===== config.mk =====
export PLATFORM = ihp-sg13g2
export DESIGN_NAME = instr_prefetch
export DESIGN_NICKNAME = d
export VERILOG_FILES = /design/src/rtl/instr_prefetch.sv
export SDC_FILE = /design/constraint.sdc
export NUM_CORES = 1
export LEC_CHECK = 0
export ABC_AREA = 1
export BUFFER_PORTS_ARGS = -buffer_cell sg13g2_buf_2
export CORE_MARGIN = 20
export CORE_UTILIZATION = 55
export CTS_CLUSTER_SIZE = 4
export DETAILED_ROUTE_END_ITERATION = 10
export HOLD_SLACK_MARGIN = 0.05
export PLACE_DENSITY = 0.81
export RECOVER_POWER = 100
export SLEW_MARGIN = 20
export SYNTH_ARGS = -nofsm -noshare
export SYNTH_HDL_FRONTEND = slang
export SYNTH_SLANG_ARGS = --single-unit

===== constraint.sdc =====
create_clock -name clk -period 4.85 [get_ports clk]
set_clock_uncertainty 0.15 [all_clocks]
set_input_delay 0.2425 -clock clk [delete_from_list [all_inputs] [get_ports clk]]
set_output_delay 0.2425 -clock clk [all_outputs]
set_load 0.05 [all_outputs]

===== src/rtl/instr_prefetch.sv =====
// Instruction prefetch unit: issues single-outstanding ROM reads ahead of decode and
// buffers returned words in a small FIFO, flushing on branch/jump redirects.
module instr_prefetch #(
    parameter logic [31:0] RESET_PC = 32'h00000000,
    parameter int          DEPTH    = 2
) (
    input  logic        clk,
    input  logic        reset_n,
    output logic        rom_rd_en,
    output logic [31:0] rom_addr,
    input  logic [31:0] rom_rdata,
    output logic        instr_valid,
    input  logic        instr_ready,
    output logic [31:0] instr_data,
    output logic [31:0] instr_pc,
    input  logic        redirect_valid,
    input  logic [31:0] redirect_pc
);

    localparam int PTR_W = (DEPTH > 1) ? $clog2(DEPTH) : 1;
    localparam int CNT_W = $clog2(DEPTH + 1);

    logic [31:0]      fetch_pc;
    logic [31:0]      inflight_pc;
    logic             inflight;
    logic [CNT_W-1:0] count;
    logic [PTR_W-1:0] wr_ptr;
    logic [PTR_W-1:0] rd_ptr;
    logic [31:0]      pc_mem   [DEPTH];
    logic [31:0]      data_mem [DEPTH];

    logic             deq;
    logic             enq;
    logic [CNT_W:0]   occupancy;

    function automatic logic [PTR_W-1:0] next_ptr(input logic [PTR_W-1:0] p);
        return (p == PTR_W'(DEPTH - 1)) ? '0 : p + 1'b1;
    endfunction

    assign instr_valid = (count != '0) && !redirect_valid;
    assign instr_data  = data_mem[rd_ptr];
    assign instr_pc    = pc_mem[rd_ptr];
    assign deq         = instr_valid && instr_ready;
    // A word returning in a redirect cycle belongs to the abandoned path.
    assign enq         = inflight && !redirect_valid;

    // Reserving a slot for the outstanding read keeps the FIFO from ever overflowing.
    assign occupancy   = {1'b0, count} + (CNT_W+1)'(inflight) - (CNT_W+1)'(deq);
    assign rom_rd_en   = reset_n && !redirect_valid && (occupancy < (CNT_W+1)'(DEPTH));
    assign rom_addr    = fetch_pc;

    always_ff @(posedge clk or negedge reset_n) begin
        if (!reset_n) begin
            fetch_pc <= RESET_PC;
            inflight <= 1'b0;
            count    <= '0;
            wr_ptr   <= '0;
            rd_ptr   <= '0;
        end else begin
            inflight <= rom_rd_en;
            if (redirect_valid) begin
                fetch_pc <= {redirect_pc[31:2], 2'b00};
                count    <= '0;
                wr_ptr   <= '0;
                rd_ptr   <= '0;
            end else begin
                if (rom_rd_en) fetch_pc <= fetch_pc + 32'd4;
                if (enq) wr_ptr <= next_ptr(wr_ptr);
                if (deq) rd_ptr <= next_ptr(rd_ptr);
                case ({enq, deq})
                    2'b10:   count <= count + 1'b1;
                    2'b01:   count <= count - 1'b1;
                    default: count <= count;
                endcase
            end
        end
    end

    always_ff @(posedge clk) begin
        if (rom_rd_en) inflight_pc <= fetch_pc;
        if (enq) begin
            pc_mem[wr_ptr]   <= inflight_pc;
            data_mem[wr_ptr] <= rom_rdata;
        end
    end

endmodule

==> impl_metrics.tcl, run 1 <==
set metrics [dict create \
    cts_buffers 49 \
    crit_family "simple AND/OR/NAND/NOR gates" \
    h-tree-depth 5 \
    drt-vias-per-instance 5.45 \
    grt_pass1_vias 7314 \
    die-width_microns 208 \
    clockBufferDepth 3 \
    cts.repair.resized 0 \
    fmax_mhz 300 \
    hold_violations 0 \
    cts.sinks 189 \
    design_area_sq_mm 0.0205 \
    fill_cells 1171 \
    cp.buffers_inverters 0 \
    fanout_violations 1 \
    setup.worst_path.start_class "register" \
    reg2reg_to "rom_addr[28]" \
    tritoncts "built" \
    rsz0062_at_grt "false" \
    post-synth-top-count-cell "nand2_1" \
    worstPathMaxFanout 5 \
    worst_hold_path_type "register to register" \
    worstHoldEndpoint "data_mem[0][27]" \
    setup_tns_ns 0 \
    drt_iter0_drc 320 \
    syn_area_sq_mm 0.0155 \
    maxSlewViolCount 0 \
    path_common_cell "nor3_1" \
    timing.final.setup_violations 0 \
    die_y_microns 208 \
    grt_overflow_total 0 \
    ant_nets 0 \
    worstSkewPairLatency_ns 0.37 \
    endpoint_kind "register" \
    ff2ff_path_depth 12 \
    synth_top_area_share_pct 59.8 \
    path_class "register to register" \
    grt_max_degree 17 \
    nNetsFinal 1397 \
    taps 0 \
    rows 43 \
    port_buffers 159 \
    wl_microns 31700 \
    yosys_warnings 1 \
    cap_violations 0 \
    cts.clk_slew.worst_paths_ns 0.03 \
    vias 7245 \
    p_per_area_mw_per_mm2 309 \
    crit_arrival_ns 3.43 \
    hold_depth 2 \
    violations "max-fanout violations" \
    slew_headroom_pct 85.6 \
    avgSynthCellArea_sq_um 17.6 \
    synth_cell_type_count 23 \
    critPathRequiredTime_ns 4.94 \
    drive_gt1_share_pct 8.42 \
    dp_hpwl_microns 22600 \
    multi_input_area_sq_mm 0.00523 \
    ys_ff_latch 189 \
    grt_usage_pct 9.82 \
    cts_setup_buffers 0 \
    drcViolationCount 0 \
    ir_worst_vdd_mv 6.10 \
    synth_area_leader_cell "dfrbpq_1" \
    antenna_found_initial 0 \
    status "finished with violations" \
    fin_crit_sh_pct 68.8 \
    synthTopCellsByCount "nand2_1, dfrbpq_1, o21ai_1, inv_1, mux2_1" \
    wire_per_inst_microns 23.8 \
    drtPass1Iterations 5 \
    pin_count 166 \
    ys.flop_type "dfrbpq_1" \
    initial_core_util_pct 56.8 \
    fin_crit_ns 3.34 \
    p_leak_nw 568 \
    area_growth_pct 32.7 \
    seq_area_sq_mm 0.00926 \
    hp-start "data_mem[0][27]" \
    worstPathCellList "nand3_1 > nor3_1 > nand4_1 > nor3_1 > nand4_1 > nor3_1 > nand4_1 > nor3_1 > nand4_1 > nor3_1 > a21oi_1 > o21ai_1" \
    worst_pin_slew_ns 0.360 \
    max_stage_delay_ns 0.35 \
    clock_tree.root_cell "buf_8" \
    ys_seq_area_share_pct 59.8 \
    core_area_sq_mm 0.0272 \
    cp_slowest_cell "nor3_1" \
    syn_inst 880 \
    gp_congestion 0.538 \
    r2r_slack_ns 1.51 \
    grt_first_pass_wirelength_microns 48600 \
    n_antenna_cell 0 \
    die_area_sq_mm 0.0432 \
    ys_top_cells_by_area "dfrbpq_1, o21ai_1, nand2_1, mux2_1, inv_1" \
    place_area_sq_mm 0.0182 \
    r2r-start "rom_addr[2]" \
]
==> per-layer routing <==
layer	routed length (microns)	track usage, %	vias to the layer above
Metal3	12600	14.0	183
Metal4	1080	0.229	4
Metal5	4	0	-
Metal2	18000	26.5	3239
Metal1	-	-	3819
==> final cells by class <==
cell class                 instances  area share (%)
clock buffer                      49            7.32
tie                              158            5.58
clock inverter                     3          0.0795
inverter                          92            2.44
sequential                       189            45.1
timing repair buffer             299            14.0
multi-input combinational        540            25.5
==> kinds of logic (layout without fill, tap and decap cells) <==
| group | count (synthesis) | after routing | synth area share, % |
|---|---|---|---|
| flip-flops | 189 | 189 | 59.8 |
| XOR/XNOR | 14 | 14 | 1.31 |
| AO/OA/AOI/OAI | 204 | 204 | 12.2 |
| other | 2 | 158 | 0.0938 |
| AND/OR/NAND/NOR | 260 | 260 | 13.3 |
| multiplexers | 62 | 62 | 7.27 |
| buffers and inverters | 149 | 443 | 6.01 |
==> worst reg2reg max path: stages, from the launching register on <==
cell and delay (ns):
dfrbpq_1 0.22, nand3_1 0.15, nor3_1 0.27, nand4_1 0.28, nor3_1 0.29, nand4_1 0.27
nor3_1 0.27, nand4_1 0.26, nor3_1 0.22, nand4_1 0.23, nor3_1 0.35, a21oi_1 0.15
o21ai_1 0.10
==> cell usage in the layout (no fill, tap or decap) <==
master / n
buf_1: 170
xnor2_1: 13
nand2b_1: 1
nor2_1: 14
nand3_1: 22
buf_2: 63
dlygate4sd3_1: 66
and3_1: 1
o21ai_1: 166
buf_16: 16
nor2b_1: 1
tielo: 4
mux2_1: 62
nor4_1: 1
nand3b_1: 2
nand2_1: 196
nand4_1: 10
inv_1: 95
a22oi_1: 23
nor3_1: 12
buf_8: 33
dfrbpq_1: 189
a21oi_1: 15
tiehi: 154
xor2_1: 1
==> state kept, by name, indices dropped and copies added (netlist names) <==
| name | count |
|---|---|
| pc_mem | 60 |
| wr_ptr | 1 |
| inflight_pc | 30 |
| count | 2 |
| rd_ptr | 1 |
| inflight | 1 |
| data_mem | 64 |
| rom_addr | 30 |
==> repair_timing <==
action,4_1_cts,5_1_grt
hold endpoints to repair,97,0
hold buffers,66,0
endpoints found under the setup margin,0,0
==> power by group <==
part | total [W] | switching (W) | internal [W]
clock | 0.00145 | 0.000472 | 0.000980
combinational | 0.00164 | 0.00111 | 0.000534
sequential | 0.00325 | 0.000241 | 0.00301
total | 0.00634 | 0.00182 | 0.00452
==> worst max-delay path by stage <==
stage	startpoint	endpoint	slack [ns]	cells after the start
after global routing	rom_addr[2]	rom_addr[28]	1.20	12
after detailed placement	rom_addr[2]	rom_addr[28]	2.10	12
after CTS	rom_addr[2]	rom_addr[29]	2.08	14
after floorplan	rom_addr[2]	rom_addr[31]	2.38	13
after global placement	rom_addr[2]	rom_addr[31]	2.20	13
final	rom_addr[2]	rom_addr[28]	1.51	12
==> per-stage QoR <==
stage	hold slack [ns]	instances	power, W	util, %	setup WS [ns]
after global routing	0.147	1330	0.00661	75.4	1.20
after CTS	0.139	1330	0.00643	76.2	2.08
after floorplan	0.118	1036	0.00443	-	2.38
after global placement	0.127	1212	0.00487	66.7	2.20
after detailed placement	0.131	1212	0.00493	66.7	2.10
final	0.137	1330	0.00634	75.4	1.51
No activity file was read; power rests on OpenSTA's default activity.
==> inputs of run 2 (changes only) <==
Settings changed: ABC_AREA 1 to 0.
Clock period 4.85 ns to 3.3 ns, I/O delays scaled along.
==> run 2 against run 1 <==
Hold slack better by 0.012 ns. Critical path type is now input port to primary output. Highest routed layer is now Metal4. Non-clock buffer count shrank 4. The flow still finishes with violations (max-fanout violations). Largest power group unchanged. Die area grew 2.4%.
==> impl_metrics.tcl, run 2 <==
set metrics [dict create \
    drcViolationCount 0 \
    grt_first_pass_wirelength_microns 47300 \
    largest_reg_flops 64 \
    pin_count 166 \
    p_sw_share_pct 23.5 \
    fin_crit_sh_pct 69.6 \
    worstSkewPairLatency_ns 0.37 \
    violations "max-fanout violations" \
    core_area_sq_mm 0.0283 \
    die_area_sq_mm 0.0442 \
    fanout_violations 1 \
    crit_arrival_ns 1.98 \
    post-synth-top-count-cell "mux2_1" \
    fin_crit_ns 2.30 \
    synth_area_leader_cell "dfrbpq_1" \
    postCtsHoldBufs 70 \
    ir_worst_vdd_mv 3.07 \
    die-width_microns 210 \
    rsz0062_at_grt "false" \
    antenna_found_initial 0 \
    ys_seq_area_share_pct 58.1 \
    endpoint_kind "primary output" \
    synth_top_area_share_pct 58.1 \
    worstPathMaxFanout 8 \
    ff2ff_path_depth 6 \
    taps 0 \
    crit_path_end "rom_rd_en" \
    final_cell_mix "mux2_1, dfrbpq_1, buf_1" \
    hp-start "inflight_pc[12]" \
    path_class "input port to primary output" \
    avgSynthCellArea_sq_um 22.9 \
    grt_overflow_total 0 \
    dp_hpwl_microns 22200 \
    drt-vias-per-instance 5.46 \
    drive_gt1_share_pct 10.0 \
    initial_core_util_pct 56.4 \
    wl_microns 30200 \
    critPathLaunch "reset_n" \
    tritoncts "built" \
    cts_setup_buffers 0 \
    grt_max_degree 17 \
    r2r_slack_ns 1.18 \
    cts.clk_slew.worst_paths_ns 0.03 \
    ys_top_cells_by_area "dfrbpq_1, mux2_1, o21ai_1, nand2_1, or4_1" \
    r2r-start "inflight" \
    cts.repair.resized 0 \
    reg2reg_to "inflight_pc[16]" \
    clockBufferDepth 3 \
    h-tree-depth 5 \
    worst_pin_slew_ns 0.622 \
    n_antenna_cell 0 \
    fill_cells 1155 \
    clock_tree.root_cell "buf_8" \
    final_common_cell "mux2_1" \
    slew_headroom_pct 75.2 \
    rows 44 \
    nNetsFinal 1215 \
    drtPass1Iterations 4 \
    vias 6265 \
    cell_internal_pwr_w 0.00615 \
    ant_nets 0 \
    syn_inst 695 \
    ys.flop_type "dfrbpq_1" \
    cap_violations 0 \
    hold_violations 0 \
    critPathRequiredTime_ns 2.98 \
    biggestRegsByFlops "data_mem: 64 flops, pc_mem: 60 flops" \
    fmax_mhz 435 \
    port_buffers 159 \
    gp_congestion 0.544 \
    syn_area_sq_mm 0.0159 \
    status "finished with violations" \
    grt_pass1_vias 6809 \
    setup_tns_ns 0 \
    pwr-share-clk_pct 26.6 \
    cts_buffers 49 \
    p_per_area_mw_per_mm2 384 \
    total_power_w 0.00804 \
    area_growth_pct 31.4 \
    grt_usage_pct 9.18 \
    wire_per_inst_microns 26.3 \
    timing.final.setup_violations 0 \
    netSwitchingPower_w 0.00189 \
    cts.sinks 189 \
    worst_hold_path_type "register to register" \
    p_seq_share_pct 53.6 \
    die_y_microns 210 \
    max_flop_register "data_mem" \
    synth_cell_type_count 36 \
    drt_iter0_drc 240 \
    maxSlewViolCount 0 \
    ys_ff_latch 189 \
    power.share.combinational_pct 19.8 \
    p_leak_nw 629 \
    yosys_warnings 1 \
    setup.worst_path.start_class "input port" \
    synthTopCellsByCount "mux2_1, dfrbpq_1, o21ai_1, nand2_1, buf_1" \
]
==> run 2: cell count changes after synthesis, moves of 19 or more <==
cell / delta
inv_1: -81
mux2_1: +150
o21ai_1: -115
nand2_1: -146
or4_1: +19
a22oi_1: -22
nor2b_1: +20
buf_1: -27
==> run 2: worst max-delay path, stage by stage <==
cell	delay, ns
dlygate4sd3_1	0.34
buf_1	0.12
buf_1	0.22
inv_1	0.06
nor3_1	0.33
o21ai_1	0.41
inv_1	0.09
buf_1	0.24
==> run 2: area by class of cell <==
| type | count | area, sq um | share of cell area [%] |
|---|---|---|---|
| Tie cell | 158 | 1150 | 5.48 |
| Clock inverter | 3 | 16.3 | 0.0780 |
| Clock buffer | 49 | 1500 | 7.19 |
| Timing Repair Buffer | 295 | 2890 | 13.8 |
| Inverter | 11 | 59.9 | 0.286 |
| Multi-Input combinational cell | 443 | 6050 | 28.9 |
| Sequential cell | 189 | 9260 | 44.2 |
==> run 2: per-stage QoR <==
step	util (%)	setup slack (ns)	cells	hold WS [ns]	instance area [sq um]
CTS	74.8	1.11	1148	0.148	21100
global placement	65.3	1.18	1026	0.136	18500
finish	74.1	1.00	1148	0.148	20900
global route	74.1	0.872	1148	0.163	20900
floorplan	-	1.83	851	0.112	17100
detailed placement	65.3	1.18	1026	0.141	18500
==> run 2: power by group through the flow <==
| stage | registers (W) | clock network [W] | logic, W |
|---|---|---|---|
| after floorplan | 0.00429 | 0 | 0.00118 |
| after global placement | 0.00431 | 0 | 0.00159 |
| after detailed placement | 0.00433 | 0 | 0.00161 |
| after CTS | 0.00431 | 0.00216 | 0.00168 |
| after global routing | 0.00437 | 0.00226 | 0.00171 |
| final | 0.00431 | 0.00214 | 0.00159 |
==> run 2: how the worst min path moves through the flow <==
stage	cells past startpoint	to	slack, ns
6_report	2	inflight_pc[12]	0.15
5_1_grt	4	rom_addr[3]	0.16
4_1_cts	2	inflight_pc[12]	0.15
3_5_place_dp	2	inflight_pc[12]	0.14
3_3_place_gp	2	inflight_pc[28]	0.14
2_1_floorplan	0	count[0]	0.11
==> run 2: kinds of logic after synthesis <==
| group | after synthesis | share of synthesized area (%) |
|---|---|---|
| and+or+nand+nor | 165 | 9.75 |
| xor gates and xnor gates | 10 | 0.911 |
| muxes | 212 | 24.1 |
| buffers and inverters | 61 | 3.69 |
| DFF | 189 | 58.1 |
| AOI/OAI and AO/OA | 56 | 3.30 |
| other | 2 | 0.0911 |
==> run 2: layer usage <==
layer   share of wire (%)  GRT usage [%]  wire [microns]  vias to the layer above
Metal4                1.6          0.110             469                        0
Metal2                 55           23.6           16700                     2818
Metal1                  -              -               -                     3362
Metal5                  0              0               0                        -
Metal3                 43           14.1           13100                       85
